[src/rtl/image_frame_loader.sv]
// -----------------------------------------------------------------------------
// image_frame_loader
//
// Captures a binary image of IMG_H x IMG_W pixels that arrives as BUS_W-pixel
// beats on a valid/ready stream. Beats are assembled in a capture buffer. When
// the last beat of a frame lands, the whole buffer, including that beat, is
// copied in one step to a held output register for the inference core. The
// next frame can then be captured while the consumer still works on the
// current one.
//
// Ports
//   clk          single clock, rising edge
//   reset_n      asynchronous active-low reset
//   in_valid     beat present on in_data
//   in_ready     block accepts a beat this cycle (combinational from frame_ack)
//   in_data      BUS_W pixels; bit k = column b*BUS_W+k on beat b of a row
//   in_sof       marks the beat as pixel (0,0) of a new frame
//   frame_data   held frame; pixel (r,c) at bit r*IMG_W+c
//   frame_valid  frame_data holds a complete frame that is not yet consumed
//   frame_ack    consumer releases frame_data
//   sync_err     one-cycle pulse after a framing violation
//   frame_count  completed frames, wraps 255 -> 0
//
// State | meaning
// ------+---------------------------------------------------------------
// IDLE  | waiting for a beat with in_sof; other beats are dropped and flagged
// FILL  | capturing a frame; in_sof restarts it, the last position completes it
// -----------------------------------------------------------------------------
module image_frame_loader #(
    parameter int IMG_W = 14,
    parameter int IMG_H = 14,
    parameter int BUS_W = 7
) (
    input  logic                   clk,
    input  logic                   reset_n,
    input  logic                   in_valid,
    output logic                   in_ready,
    input  logic [BUS_W-1:0]       in_data,
    input  logic                   in_sof,
    output logic [IMG_W*IMG_H-1:0] frame_data,
    output logic                   frame_valid,
    input  logic                   frame_ack,
    output logic                   sync_err,
    output logic [7:0]             frame_count
);

    localparam int BPR    = IMG_W / BUS_W;
    localparam int PIX    = IMG_W * IMG_H;
    localparam int ROW_W  = (IMG_H > 1) ? $clog2(IMG_H) : 1;
    localparam int BEAT_W = (BPR > 1) ? $clog2(BPR) : 1;

    localparam logic [ROW_W-1:0]  LAST_ROW  = ROW_W'(IMG_H - 1);
    localparam logic [BEAT_W-1:0] LAST_BEAT = BEAT_W'(BPR - 1);

    typedef enum logic {
        S_IDLE = 1'b0,
        S_FILL = 1'b1
    } state_t;

    state_t             state;
    state_t             state_nxt;

    logic [ROW_W-1:0]   row;
    logic [BEAT_W-1:0]  beat;
    logic [PIX-1:0]     cap;

    // FSM output decode
    logic               at_last;
    logic               accept;
    logic               do_write;
    logic               restart;
    logic               err_set;
    logic               complete;

    // Write position and the position that follows it
    logic [ROW_W-1:0]   wr_row;
    logic [BEAT_W-1:0]  wr_beat;
    logic [ROW_W-1:0]   row_nxt;
    logic [BEAT_W-1:0]  beat_nxt;
    logic [PIX-1:0]     cap_nxt;

    // -------------------------------------------------------------------------
    // State register
    // -------------------------------------------------------------------------
    always_ff @(posedge clk or negedge reset_n) begin
        if (!reset_n) begin
            state <= S_IDLE;
        end else begin
            state <= state_nxt;
        end
    end

    // -------------------------------------------------------------------------
    // Next-state logic
    // -------------------------------------------------------------------------
    always_comb begin
        state_nxt = state;
        case (state)
            S_IDLE: begin
                if (accept && in_sof) begin
                    state_nxt = S_FILL;
                end
            end
            S_FILL: begin
                if (complete) begin
                    state_nxt = S_IDLE;
                end
            end
            default: state_nxt = S_IDLE;
        endcase
    end

    // -------------------------------------------------------------------------
    // Output / control decode
    // -------------------------------------------------------------------------
    always_comb begin
        at_last  = (state == S_FILL) && (row == LAST_ROW) && (beat == LAST_BEAT);
        // Stall only the completing beat, and only while the held frame is
        // still owned by the consumer. An ack in the same cycle frees the
        // register, so the completion may go ahead on that edge.
        in_ready = !(at_last && frame_valid && !frame_ack);
        accept   = in_valid && in_ready;
        do_write = 1'b0;
        restart  = 1'b0;
        err_set  = 1'b0;
        complete = 1'b0;
        case (state)
            S_IDLE: begin
                if (accept) begin
                    if (in_sof) begin
                        do_write = 1'b1;
                        restart  = 1'b1;
                    end else begin
                        err_set  = 1'b1;
                    end
                end
            end
            S_FILL: begin
                if (accept) begin
                    do_write = 1'b1;
                    if (in_sof) begin
                        restart  = 1'b1;
                        err_set  = 1'b1;
                    end else if (at_last) begin
                        complete = 1'b1;
                    end
                end
            end
            default: begin
                do_write = 1'b0;
            end
        endcase
    end

    // -------------------------------------------------------------------------
    // Capture position and buffer update
    // -------------------------------------------------------------------------
    always_comb begin
        wr_row  = restart ? '0 : row;
        wr_beat = restart ? '0 : beat;

        // The last position wraps to (0,0), which leaves the counters ready
        // for the next frame without a separate clear.
        if (wr_beat == LAST_BEAT) begin
            beat_nxt = '0;
            row_nxt  = (wr_row == LAST_ROW) ? '0 : wr_row + 1'b1;
        end else begin
            beat_nxt = wr_beat + 1'b1;
            row_nxt  = wr_row;
        end

        cap_nxt = cap;
        for (int r = 0; r < IMG_H; r++) begin
            for (int b = 0; b < BPR; b++) begin
                if (do_write && (wr_row == ROW_W'(r)) && (wr_beat == BEAT_W'(b))) begin
                    cap_nxt[(r*BPR + b)*BUS_W +: BUS_W] = in_data;
                end
            end
        end
    end

    // -------------------------------------------------------------------------
    // Datapath registers
    // -------------------------------------------------------------------------
    always_ff @(posedge clk or negedge reset_n) begin
        if (!reset_n) begin
            row         <= '0;
            beat        <= '0;
            cap         <= '0;
            frame_data  <= '0;
            frame_valid <= 1'b0;
            frame_count <= 8'd0;
            sync_err    <= 1'b0;
        end else begin
            sync_err <= err_set;
            if (do_write) begin
                row  <= row_nxt;
                beat <= beat_nxt;
                cap  <= cap_nxt;
            end
            // Completion wins over ack: the freshly copied frame is unconsumed.
            if (complete) begin
                frame_data  <= cap_nxt;
                frame_valid <= 1'b1;
                frame_count <= frame_count + 8'd1;
            end else if (frame_ack) begin
                frame_valid <= 1'b0;
            end
        end
    end

endmodule

[config.mk]
export PLATFORM = asap7
export DESIGN_NAME = image_frame_loader
export DESIGN_NICKNAME = d
export VERILOG_FILES = /design/src/rtl/image_frame_loader.sv
export SDC_FILE = /design/constraint.sdc
export NUM_CORES = 1
export LEC_CHECK = 0
export ABC_AREA = 1
export BUFFER_PORTS_ARGS = -buffer_cell BUFx2_ASAP7_75t_R
export CAP_MARGIN = 20
export CELL_PAD_IN_SITES_DETAIL_PLACEMENT = 1
export CELL_PAD_IN_SITES_GLOBAL_PLACEMENT = 2
export CORE_MARGIN = 1
export CORE_UTILIZATION = 41
export CORNER = WC
export DETAILED_ROUTE_END_ITERATION = 12
export PLACE_DENSITY_LB_ADDON = 0.2
export SYNTH_ARGS = -nofsm -noshare
export SYNTH_HDL_FRONTEND = slang
export SYNTH_SLANG_ARGS = --single-unit
[constraint.sdc]
# times in ps, capacitances in fF
create_clock -name clk -period 780 [get_ports clk]
set_clock_uncertainty 10 [all_clocks]
set_input_delay 117 -clock clk [delete_from_list [all_inputs] [get_ports clk]]
set_output_delay 117 -clock clk [all_outputs]
set_load 1 [all_outputs]
==> After elaboration in Yosys (flattened, before gate mapping) <==
Cells that the tools add are included.
{ "totals": {"output_inout_bits": 207, "latch_bits": 0, "inputBits": 12, "regBits": 408, "memories": 0, "elab_cells": 128, "mem_bits_ro": 0, "ramBits": 0} }
{ "op_classes": {"magnitude_cmp": 0, "n_mul": 0, "n_reduce_logical": 52, "shift": 0, "n_eq_ne": 14, "div": 0, "muxes": 49, "bitwise_logic": 2, "add_sub_neg": 3} }
{ "op_table": {"columns": ["op", "n"], "rows": [
  ["two-way mux 7 bit", 28],
  ["logical AND 1 bit", 48],
  ["== test 4 bit, second input constant", 7],
  ["== test 4 x 3 -> 1 bit, second input constant", 4],
  ["two-way mux 1 bit", 15],
  ["two-way mux 4 bit", 3],
  ["adder 8 x 1 -> 8 bit, second input constant", 1],
  ["== test 4 x 2 -> 1 bit, second input constant", 2],
  ["case mux 1 bit (2 select lines)", 3],
  ["adder 4 x 1 -> 4 bit, second input constant", 1],
  ["== test 4 x 1 -> 1 bit, second input constant", 1],
  ["logical NOT 4 bit", 1],
  ["logical NOT 1 bit", 2],
  ["inverter 1 bit", 2],
  ["nonzero test 2 bit", 1],
  ["adder 1 bit, second input constant", 1]
]} }

==> Longest topological paths before layout <==
Gate-level depths: netlist (run 1).
{ "depth": {"ltp_word": 13, "mapped_depth": 14, "depth_no_buf": 12} }

==> Worst setup path before layout (run 1) <==
OpenSTA, ideal clock, no wires.
{ "synth_timing": {"path_type": "reg2reg", "from": "register row[1]", "to": "register frame_data[102]", "t_arrival_ps": 586.0, "period_less_slack_ps": 631.8, "path_stages_with_launch": 14, "n_path_buf": 2, "setup_slack_ps": 148.2, "cell_sequence": "DFFASRHQNx1 > BUFx12f > INVx5 > NOR2x1 > NAND3x1 > OAI21x1 > OAI21x1 > NOR2x1 > INVx1 > NOR2x1 > BUFx6f > AOI21x1 > OAI21x1 > NAND2x1"} }
{ "synth_via": {"elab_chain_len": 13, "word_cells_on_any_way": 21} }
{ "synth_lines": {"columns": ["item", "line_no", "rtl"], "rows": [
  ["from (decl)", "63", "logic [ROW_W-1:0] row;"],
  ["from (signal assigned)", "197", "row <= row_nxt;"],
  ["== test 4 bit", "117", "at_last = (state == S_FILL) && (row == LAST_ROW) && (beat == LAST_BEAT);"],
  ["logical AND 1 bit (2 in a row)", "117", null],
  ["logical AND 1 bit (2 in a row)", "121", "in_ready = !(at_last && frame_valid && !frame_ack);"],
  ["logical NOT 1 bit", "121", null],
  ["logical AND 1 bit", "122", "accept = in_valid && in_ready;"],
  ["two-way mux 1 bit", "129, 139", null],
  ["two-way mux 4 bit", "159", "wr_row = restart ? '0 : row;"],
  ["== test 4 x 3 -> 1 bit", "175", "if (do_write && (wr_row == ROW_W'(r)) && (wr_beat == BEAT_W'(b))) begin"],
  ["logical AND 1 bit (2 in a row)", "175", null],
  ["two-way mux 7 bit", "175", null],
  ["to (signal assigned)", "203", "frame_data <= cap_nxt;"],
  ["to (decl)", "40", "output logic [IMG_W*IMG_H-1:0] frame_data,"]
]} }
Parallel ways exist; a longest one is shown, timed or not.
A chain may end at the register's enable or synchronous reset.

==> Worst setup path after layout (run 1) <==
{ "layout_timing": {"from": "register row[0]", "to": "register cap[88]"} }
{ "layout_via": {"elab_chain_len": 13, "word_cells_on_any_way": 17} }
{ "layout_lines": {"columns": ["item", "line_no", "rtl"], "rows": [
  ["== test 4 bit", "117", null],
  ["logical AND 1 bit (2 in a row)", "117", null],
  ["logical AND 1 bit (2 in a row)", "121", null],
  ["logical NOT 1 bit", "121", null],
  ["logical AND 1 bit", "122", null],
  ["two-way mux 1 bit", "129, 139", null],
  ["two-way mux 4 bit", "159", null],
  ["== test 4 x 3 -> 1 bit", "175", null],
  ["logical AND 1 bit (2 in a row)", "175", null],
  ["two-way mux 7 bit", "175", null],
  ["to (signal assigned)", "199", "cap <= cap_nxt;"],
  ["to (decl)", "65", "logic [PIX-1:0] cap;"]
]} }
Parallel ways exist; a longest one is shown, timed or not.

==> flow_summary.ini, run 1 <==
[logic_synthesis]
ys.warnings.count = 1
yosysTopAreaCell = DFFASRHQNx1
yosysSeqAreaShare_pct = 52.8
synth_cells = 1928
synthDistinctLibCells = 34
ys_ff_latch = 401
synth.top_cell.area_share_pct = 52.8
yosys-top-cells-area = DFFASRHQNx1, OAI21x1, AOI21x1, NOR2x1, INVx1
synthArstFlopShare_pct = 100
ys.flop_type = DFFASRHQNx1
netlist_area_um2 = 288
syn_avg_cell_area_um2 = 0.149

[worst_setup_path]
cp.arrival_ps = 844
cp_max_fo = 8
path_class = register to register
rr_worst_depth = 9
critPathLaunchType = register
critical_path_required_ps = 894
worstSetupEndpointType = register

[place]
gp_congestion = 0.550
dpl.hpwl_um = 4690
port_buffers = 218

[finish]
antenna_cells = 0
nFillCells = 4499
layout_common_cells = DFFASRHQNx1, TIEHIx1, INVx1
seqCellArea_um2 = 152
nNetsFinal = 2522
area_growth_syn_to_layout_pct = 16.3
drive_gt1_share_pct = 16.9
multi_input_comb_area_um2 = 111

[clock_tree]
cts.root.buffer_cell = BUFx8
clk_pin_slew_worst_paths_ps = 24
cts.sinks = 401
cts_hold_buf = 1
cts_buffers = 25
tritoncts = built
postCtsSetupBuffers = 0
cts_buffer_depth = 3
h-tree-depth = 1
clk_latency_ps = 140
post_cts_resized = 0

[global_routing]
grtUsageTotal_pct = 9.90
grt_overflow = 0
grt_max_degree = 93
grt_pass1_wl_um = 10400
grt_pass1_vias = 17700

[power_and_ir_drop]
irDropWorstVdd_v = 0.00163
powerDensity_nw_per_um2 = 4250
cellLeakagePower_nw = 3010

[floorplanning]
core-area_um2 = 693
start_util_pct = 41.6
io_pins = 219
dieHeight_um = 28.5
die_w_um = 28.5
dieArea_um2 = 813
std_cell_rows = 97

[drt]
drc = 0
drt-vias-per-instance = 6.80
drtPass1Iterations = 3
wl_m2_um = 2720
drt_wl_total_um = 6770
ant_nets = 0
drt_iter0_drc = 439
wl_m4_um = 498
wl_per_cell_um = 2.44
wl_m3_um = 3400
via_count = 18900

[run]
maxCapViolations = 0

[timing]
rsz0062_at_grt = false
tightest_slew_ps = 275
fin_crit_sh_pct = 93.6
slew_viol_final = 0
fmaxAchievable_mhz = 1370
finalSetupViolCount = 0
maxSlewHeadroom_pct = 14.1
tns_ps = 0
finalHoldViolCount = 0
fin_crit_ps = 730
fin_hold_ws_ps = 3.56

[worst_hold_path]
hold_class = primary input to async pin

[status]
status = finished, final reports clean
==> cells by family (layout without fill, tap and decap cells) <==
family / Yosys count / in the layout / share of synthesized area (%)
AO/OA/AOI/OAI: 593 / 593 / 23.0
AND/OR/NAND/NOR: 464 / 464 / 15.1
buffers and inverters: 461 / 662 / 8.65
flip-flops: 401 / 401 / 52.8
XOR/XNOR: 8 / 8 / 0.445
other: 1 / 401 / 0.0152
==> worst max-delay path, stage by stage (launching register included) <==
cell,delay (ps)
DFFASRHQNx1,124
INVx1,67
NAND2x1,28
NOR3x1,34
AOI21x1,44
NAND2x1,73
NOR3x1,112
NAND3x1,119
NOR2x1,49
OR2x2,47
==> cell usage after synthesis, types with 8 or more instances <==
cell type and n:
INVx1 340, AO21x1 99, NOR2x1 217, BUFx2 75, NAND2x1 110, DFFASRHQNx1 401, BUFx3 30, XOR2x2 8
AOI21x1 193, OR2x2 86, OAI21x1 295, AND3x1 12, NAND3x1 22
==> registers in the layout (all words and copies together) (netlist names) <==
signal and count:
frame_valid 1, cap 189, frame_data 196, sync_err 1, frame_count 8, beat 1, row 4, state 1
==> layout make-up <==
cell class	count	share of cell area, %
clock buffers	40	2.99
multi-input cells	1065	33.2
tie cells	401	5.24
clock inverters	6	0.279
well taps	243	2.12
inverters	343	4.53
repair buffers	273	6.29
flip-flops and latches	401	45.4
==> through the flow <==
step           power [mW]  instance area, um^2  std cells  worst slack, ps  util, %
6_report             1.42                  335       2772             49.8     48.3
3_3_place_gp         1.04                  324       2725             49.5     46.7
2_1_floorplan       0.965                  306       2328              148        -
5_1_grt              1.48                  335       2772             14.1     48.3
3_5_place_dp         1.05                  324       2725             56.4     46.7
4_1_cts              1.44                  335       2772             48.1     48.3
==> final timing paths <==
path,endpoint,slack (ps),start
worst max-delay path,cap[88],50,row[0]
worst min-delay path,frame_data[144],4,reset_n
worst max register to register,cap[88],50,row[0]
worst min register to register,frame_data[64],81,cap[64]
max in group asynchronous,cap[75],539,reset_n
min in group clk,cap[115],24,in_data[3]
==> per-layer routing <==
metal / up-vias / share of wire, % / GRT usage (%)
M3: 861 / 50 / 20.5
M7: - / 0 / 0
M5: 0 / 2.2 / 1.43
M2: 11100 / 40 / 24.5
M4: 152 / 7.4 / 1.99
M1: 6744 / - / -
M6: 0 / 0 / 0
==> where the power goes <==
part / internal [mW] / switching [mW]
Clock: 0.214 / 0.176
Sequential: 0.589 / 0.0555
Combinational: 0.150 / 0.236
No activity file was read; power rests on OpenSTA's default activity.
==> run 2: changes to the inputs <==
--- a/config.mk
+++ b/config.mk
@@ -14,7 +14,7 @@
 export CORE_UTILIZATION = 41
 export CORNER = WC
 export DETAILED_ROUTE_END_ITERATION = 12
-export PLACE_DENSITY_LB_ADDON = 0.2
+export PLACE_DENSITY_LB_ADDON = 0.3
 export SYNTH_ARGS = -nofsm -noshare
 export SYNTH_HDL_FRONTEND = slang
 export SYNTH_SLANG_ARGS = --single-unit
==> run 2 against run 1 <==
Against the previous run:
- clock power fell by 3%
- hold slack better by 6.9 ps
- sequential power barely moved
- final cell count about the same
- fmax is 1.5% lower
==> flow_summary.ini, run 2 (synthesis gave the netlist of run 1 again) <==
[timing]
finalHoldViolCount = 0
fin_crit_ps = 741
rsz0062_at_grt = false
fmaxAchievable_mhz = 1350
setup_slack_ps = 39.0
fin_crit_sh_pct = 95.0
tns_ps = 0
finalSetupViolCount = 0
maxSlewHeadroom_pct = 12.5
tightest_slew_ps = 280
slew_viol_final = 0

[floorplanning]
start_util_pct = 41.6
io_pins = 219
dieHeight_um = 28.5
dieArea_um2 = 813
std_cell_rows = 97
core-area_um2 = 693
die_w_um = 28.5

[run]
maxCapViolations = 0

[clock_tree]
postCtsSetupBuffers = 0
cts_buffers = 24
h-tree-depth = 1
tritoncts = built
cts.root.buffer_cell = BUFx8
cts_buffer_depth = 3
cts.sinks = 401
clk_latency_ps = 140
clk_pin_slew_worst_paths_ps = 23

[global_routing]
grt_pass1_vias = 17800
grt_max_degree = 93
grt_overflow = 0
grtUsageTotal_pct = 9.92
grt_pass1_wl_um = 10400

[finish]
reg_top3 = frame_data x196, cap x189, frame_count x8
area_growth_syn_to_layout_pct = 16.0
layout_common_cells = DFFASRHQNx1, TIEHIx1, INVx1
top_register = frame_data
final_area_um2 = 334
antenna_cells = 0
largest_reg_flops = 196
nNetsFinal = 2522
drive_gt1_share_pct = 16.9
postLayoutCoreUtil_pct = 48.2

[drt]
via_count = 18900
drtPass1Iterations = 4
wl_per_cell_um = 2.45
drt_iter0_drc = 328
ant_nets = 0
drc = 0
drt_wl_total_um = 6780
wl_m3_um = 3410
wl_m2_um = 2680
wl_m4_um = 535
drt-vias-per-instance = 6.82

[status]
status = finished, final reports clean

[place]
dpl_cell_area_um2 = 324
dpl.hpwl_um = 4740
pre_cts_ws_ps = 54.3
port_buffers = 218
gp_congestion = 0.549

[worst_setup_path]
critical_path_required_ps = 890
critPathLaunchType = register
worstSetupEndpointType = register
cp.arrival_ps = 851
cp_max_fo = 7
path_delay_family = simple AND/OR/NAND/NOR gates
cpMaxStageDelayCell = DFFASRHQNx1
path_cells = INVx1, NAND2x1, NOR3x1, AOI21x1, NAND2x1, NOR3x1, NAND3x1, NOR2x1, OR2x2
critPathBufInv = 1
slowest_delay_ps = 126
path_class = register to register

[power_and_ir_drop]
irDropWorstVdd_v = 0.00168
cellLeakagePower_nw = 3000
powerDensity_nw_per_um2 = 4230
p_total_mw = 1.41

[worst_hold_path]
hold_class = primary input to async pin
-- run 2: cell count changes in the layout (fill, tap and decap cells not counted), moves of 2 or more --
cell    delta
BUFx10     -3
BUFx2      +3
BUFx5      +2
BUFx6f     -4
BUFx8      +4
INVx5      -2
-- run 2: repair_timing --
action,4_1_cts,5_1_grt
hold buffers,1,0
gates resized for setup,0,0
endpoints found under the hold margin,50,0
-- run 2: final cells by class --
| type | count | area [um^2] |
|---|---|---|
| fillers | 4462 | 359 |
| flip-flops and latches | 401 | 152 |
| multi-input cells | 1065 | 111 |
| repair buffers | 274 | 20.9 |
| tie cells | 401 | 17.5 |
| inverters | 343 | 15.2 |
| clock buffers | 40 | 10.0 |
| well taps | 243 | 7.09 |
| clock inverters | 4 | 0.335 |
-- run 2: worst paths after layout --
check | depth (start not counted) | start | slack (ps) | end
max | 9 | row[0] | 39 | cap[152]
min | 2 | reset_n | 10 | cap[149]
max reg2reg | 9 | row[0] | 39 | cap[152]
min reg2reg | 3 | cap[176] | 82 | frame_data[176]
max in group asynchronous | 3 | reset_n | 541 | cap[91]
min in group clk | 3 | in_data[4] | 30 | cap[116]
-- run 2: layer usage --
layer  up-vias  track usage [%]  part of all wire [%]
M7           -                0                     0
M6           0                0                     0
M5           0             1.57                   2.2
M4         147             2.00                   7.9
M3         881             20.7                    50
M2       11100             24.3                    40
M1        6743                -                     -
-- run 2: through the flow --
stage | hold WS, ps | cells
after floorplan | 78.8 | 2328
after global placement | 87.5 | 2726
after detailed placement | 88.4 | 2726
after CTS | 4.63 | 2771
after global routing | 2.68 | 2771
final | 10.5 | 2771
-- run 2: power breakdown --
part           internal, mW  leakage (nW)  switching, mW
Sequential            0.589          1060         0.0558
Combinational         0.150          1720          0.238
Clock                 0.210           217          0.168
==> run 3: changes to the inputs <==
--- a/config.mk
+++ b/config.mk
@@ -11,7 +11,7 @@
 export CELL_PAD_IN_SITES_DETAIL_PLACEMENT = 1
 export CELL_PAD_IN_SITES_GLOBAL_PLACEMENT = 2
 export CORE_MARGIN = 1
-export CORE_UTILIZATION = 41
+export CORE_UTILIZATION = 37
 export CORNER = WC
 export DETAILED_ROUTE_END_ITERATION = 12
 export PLACE_DENSITY_LB_ADDON = 0.3
==> constraint.sdc (replaced) <==
# times in ps, capacitances in fF
create_clock -name clk -period 680 [get_ports clk]
set_clock_uncertainty 10 [all_clocks]
set_input_delay 102 -clock clk [delete_from_list [all_inputs] [get_ports clk]]
set_output_delay 102 -clock clk [all_outputs]
set_load 1 [all_outputs]
==> run 3 against run 2 <==
Against the previous run:
- the run now ends with negative setup slack unresolved
- sequential power increased by 15%
- setup slack got worse by 41 ps
- via count decreased by 0.23%
- critical path depth increased by 1
- combinational power increased by 17%
- fmax increased by 8.6%
==> flow_summary.ini, run 3 (synthesis gave the netlist of run 1 again) <==
[worst_setup_path]
reg2reg_setup_slack_ps = -2
cp_max_fo = 7
critPathLaunchType = register
critical_path_required_ps = 787
cp.arrival_ps = 790
path_class = register to register
worstSetupEndpointType = register

[power_and_ir_drop]
pwr-share-comb_pct = 28.1
sw_frac_of_total_pct = 33.3
seq_power_share_pct = 45.5
powerDensity_nw_per_um2 = 4800
power_switching_mw = 0.541
cellLeakagePower_nw = 3090
clkPwrFrac_pct = 26.3
intPower_mw = 1.08
p_total_mw = 1.63
irDropWorstVdd_v = 0.00190

[timing]
tightest_slew_ps = 262
fin_crit_sh_pct = 100
fmaxAchievable_mhz = 1470
finalHoldViolCount = 0
fin_crit_ps = 682
fin_hold_ws_ps = 22.4
setup_slack_ps = -2.22
slew_viol_final = 0
maxSlewHeadroom_pct = 18.1
finalSetupViolCount = 3
rsz0062_at_grt = true

[drt]
drt_wl_total_um = 6830
drc = 0
drt-vias-per-instance = 6.69
drt_iter0_drc = 367
drtPass1Iterations = 4
wl_per_cell_um = 2.42
ant_nets = 0
via_count = 18900

[finish]
area_growth_syn_to_layout_pct = 17.6
reg_top3 = frame_data x196, cap x189, frame_count x8
top_register = frame_data
drive_gt1_share_pct = 18.3
layout_common_cells = DFFASRHQNx1, TIEHIx1, INVx1
antenna_cells = 0
largest_reg_flops = 196
postLayoutCoreUtil_pct = 43.7
nNetsFinal = 2554
final_area_um2 = 339
stdcell_count = 2818

[clock_tree]
cts.sinks = 401
tritoncts = built
cts.root.buffer_cell = BUFx8
clk_pin_slew_worst_paths_ps = 23
cts_buffers = 25
clk_latency_ps = 136
h-tree-depth = 1
cts_buffer_depth = 3

[floorplanning]
start_util_pct = 37.2
dieHeight_um = 29.9
dieArea_um2 = 894
die_w_um = 29.9
io_pins = 219
core-area_um2 = 775
std_cell_rows = 103

[global_routing]
grt_pass1_vias = 18100
grt_overflow = 0
grt_util_m4_pct = 1.72
grt_pass1_wl_um = 10400
gr-usage-m2_pct = 22.7
gr-usage-m3_pct = 19.0
grt_max_degree = 93
busiest_layer = M2
grtUsageTotal_pct = 9.17

[status]
violations = negative setup slack
status = complete, but fails checks

[place]
port_buffers = 218
dpl_cell_area_um2 = 327
dpl.hpwl_um = 4830
gp_congestion = 0.547
place_inst = 2763

[worst_hold_path]
hold_class = primary input to register

[run]
maxCapViolations = 0
[run 3: cell count changes in the layout (fill, tap and decap cells not counted), moves of 4 or more]
| cell | before | now |
|---|---|---|
| INVx3 | 3 | 7 |
| BUFx8 | 12 | 8 |
| BUFx6f | 5 | 14 |
| NAND3x1 | 22 | 15 |
| BUFx3 | 5 | 15 |
| NAND3x2 | 3 | 10 |
| BUFx2 | 257 | 270 |
[run 3: worst paths after layout]
check,endpoint,depth (start not counted),from
worst min register to register,frame_data[26],3,cap[26]
worst max-delay path,frame_data[80],10,row[1]
worst min-delay path,frame_valid,3,frame_ack
worst max register to register,frame_data[80],10,row[1]
min in group asynchronous,cap[144],3,reset_n
max in group asynchronous,cap[53],4,reset_n
[run 3: per-layer routing]
layer  routed length (um)  part of all wire (%)
M3                   3400                    50
M4                    474                   6.9
M5                    132                   1.9
M2                   2820                    41
M6                      0                     0
M7                      0                     0
[run 3: worst max-delay path: stages (launching register included)]
cell	delay, ps
DFFASRHQNx1	107
BUFx2	63
NAND2x1	24
NOR3x1	31
AOI21x1	42
NAND2x1	84
NOR3x1	94
NAND3x1	104
NOR2x1	49
OAI21x1	34
NAND2x1	19
[run 3: final cells by class]
class / instances / area, um^2
Fill cell: 4843 / 436
Sequential cell: 401 / 152
Multi-Input combinational cell: 1065 / 112
Timing Repair Buffer: 305 / 24.1
Tie cell: 401 / 17.5
Inverter: 343 / 15.2
Clock buffer: 37 / 9.39
Tap cell: 258 / 7.52
Clock inverter: 8 / 0.948
[run 3: through the flow]
step	setup TNS (ps)	worst slack, ps
final	-3.51	-2.22
after CTS	-35.3	-7.22
after global placement	-102	-9.33
after global routing	-1879	-29.5
after floorplan	0	48.2
after detailed placement	-759	-22.5
[run 3: power groups by stage]
stage               logic [mW]  clock network (mW)  registers (mW)
floorplan                0.364                   0           0.743
detailed placement       0.457                   0           0.753
finish                   0.457               0.428           0.740
global route             0.489               0.453           0.747
CTS                      0.460               0.436           0.741
global placement         0.449                   0           0.750
[run 3: repair_timing]
| action | 4_1_cts | 5_1_grt |
|---|---|---|
| setup buffers | 1 | 6 |
| resized for setup | 2 | 9 |
| setup endpoints to repair | 69 | 204 |
| pin swaps | 1 | 2 |
| endpoints found under the hold margin | 65 | 0 |
| hold buffers | 3 | 0 |
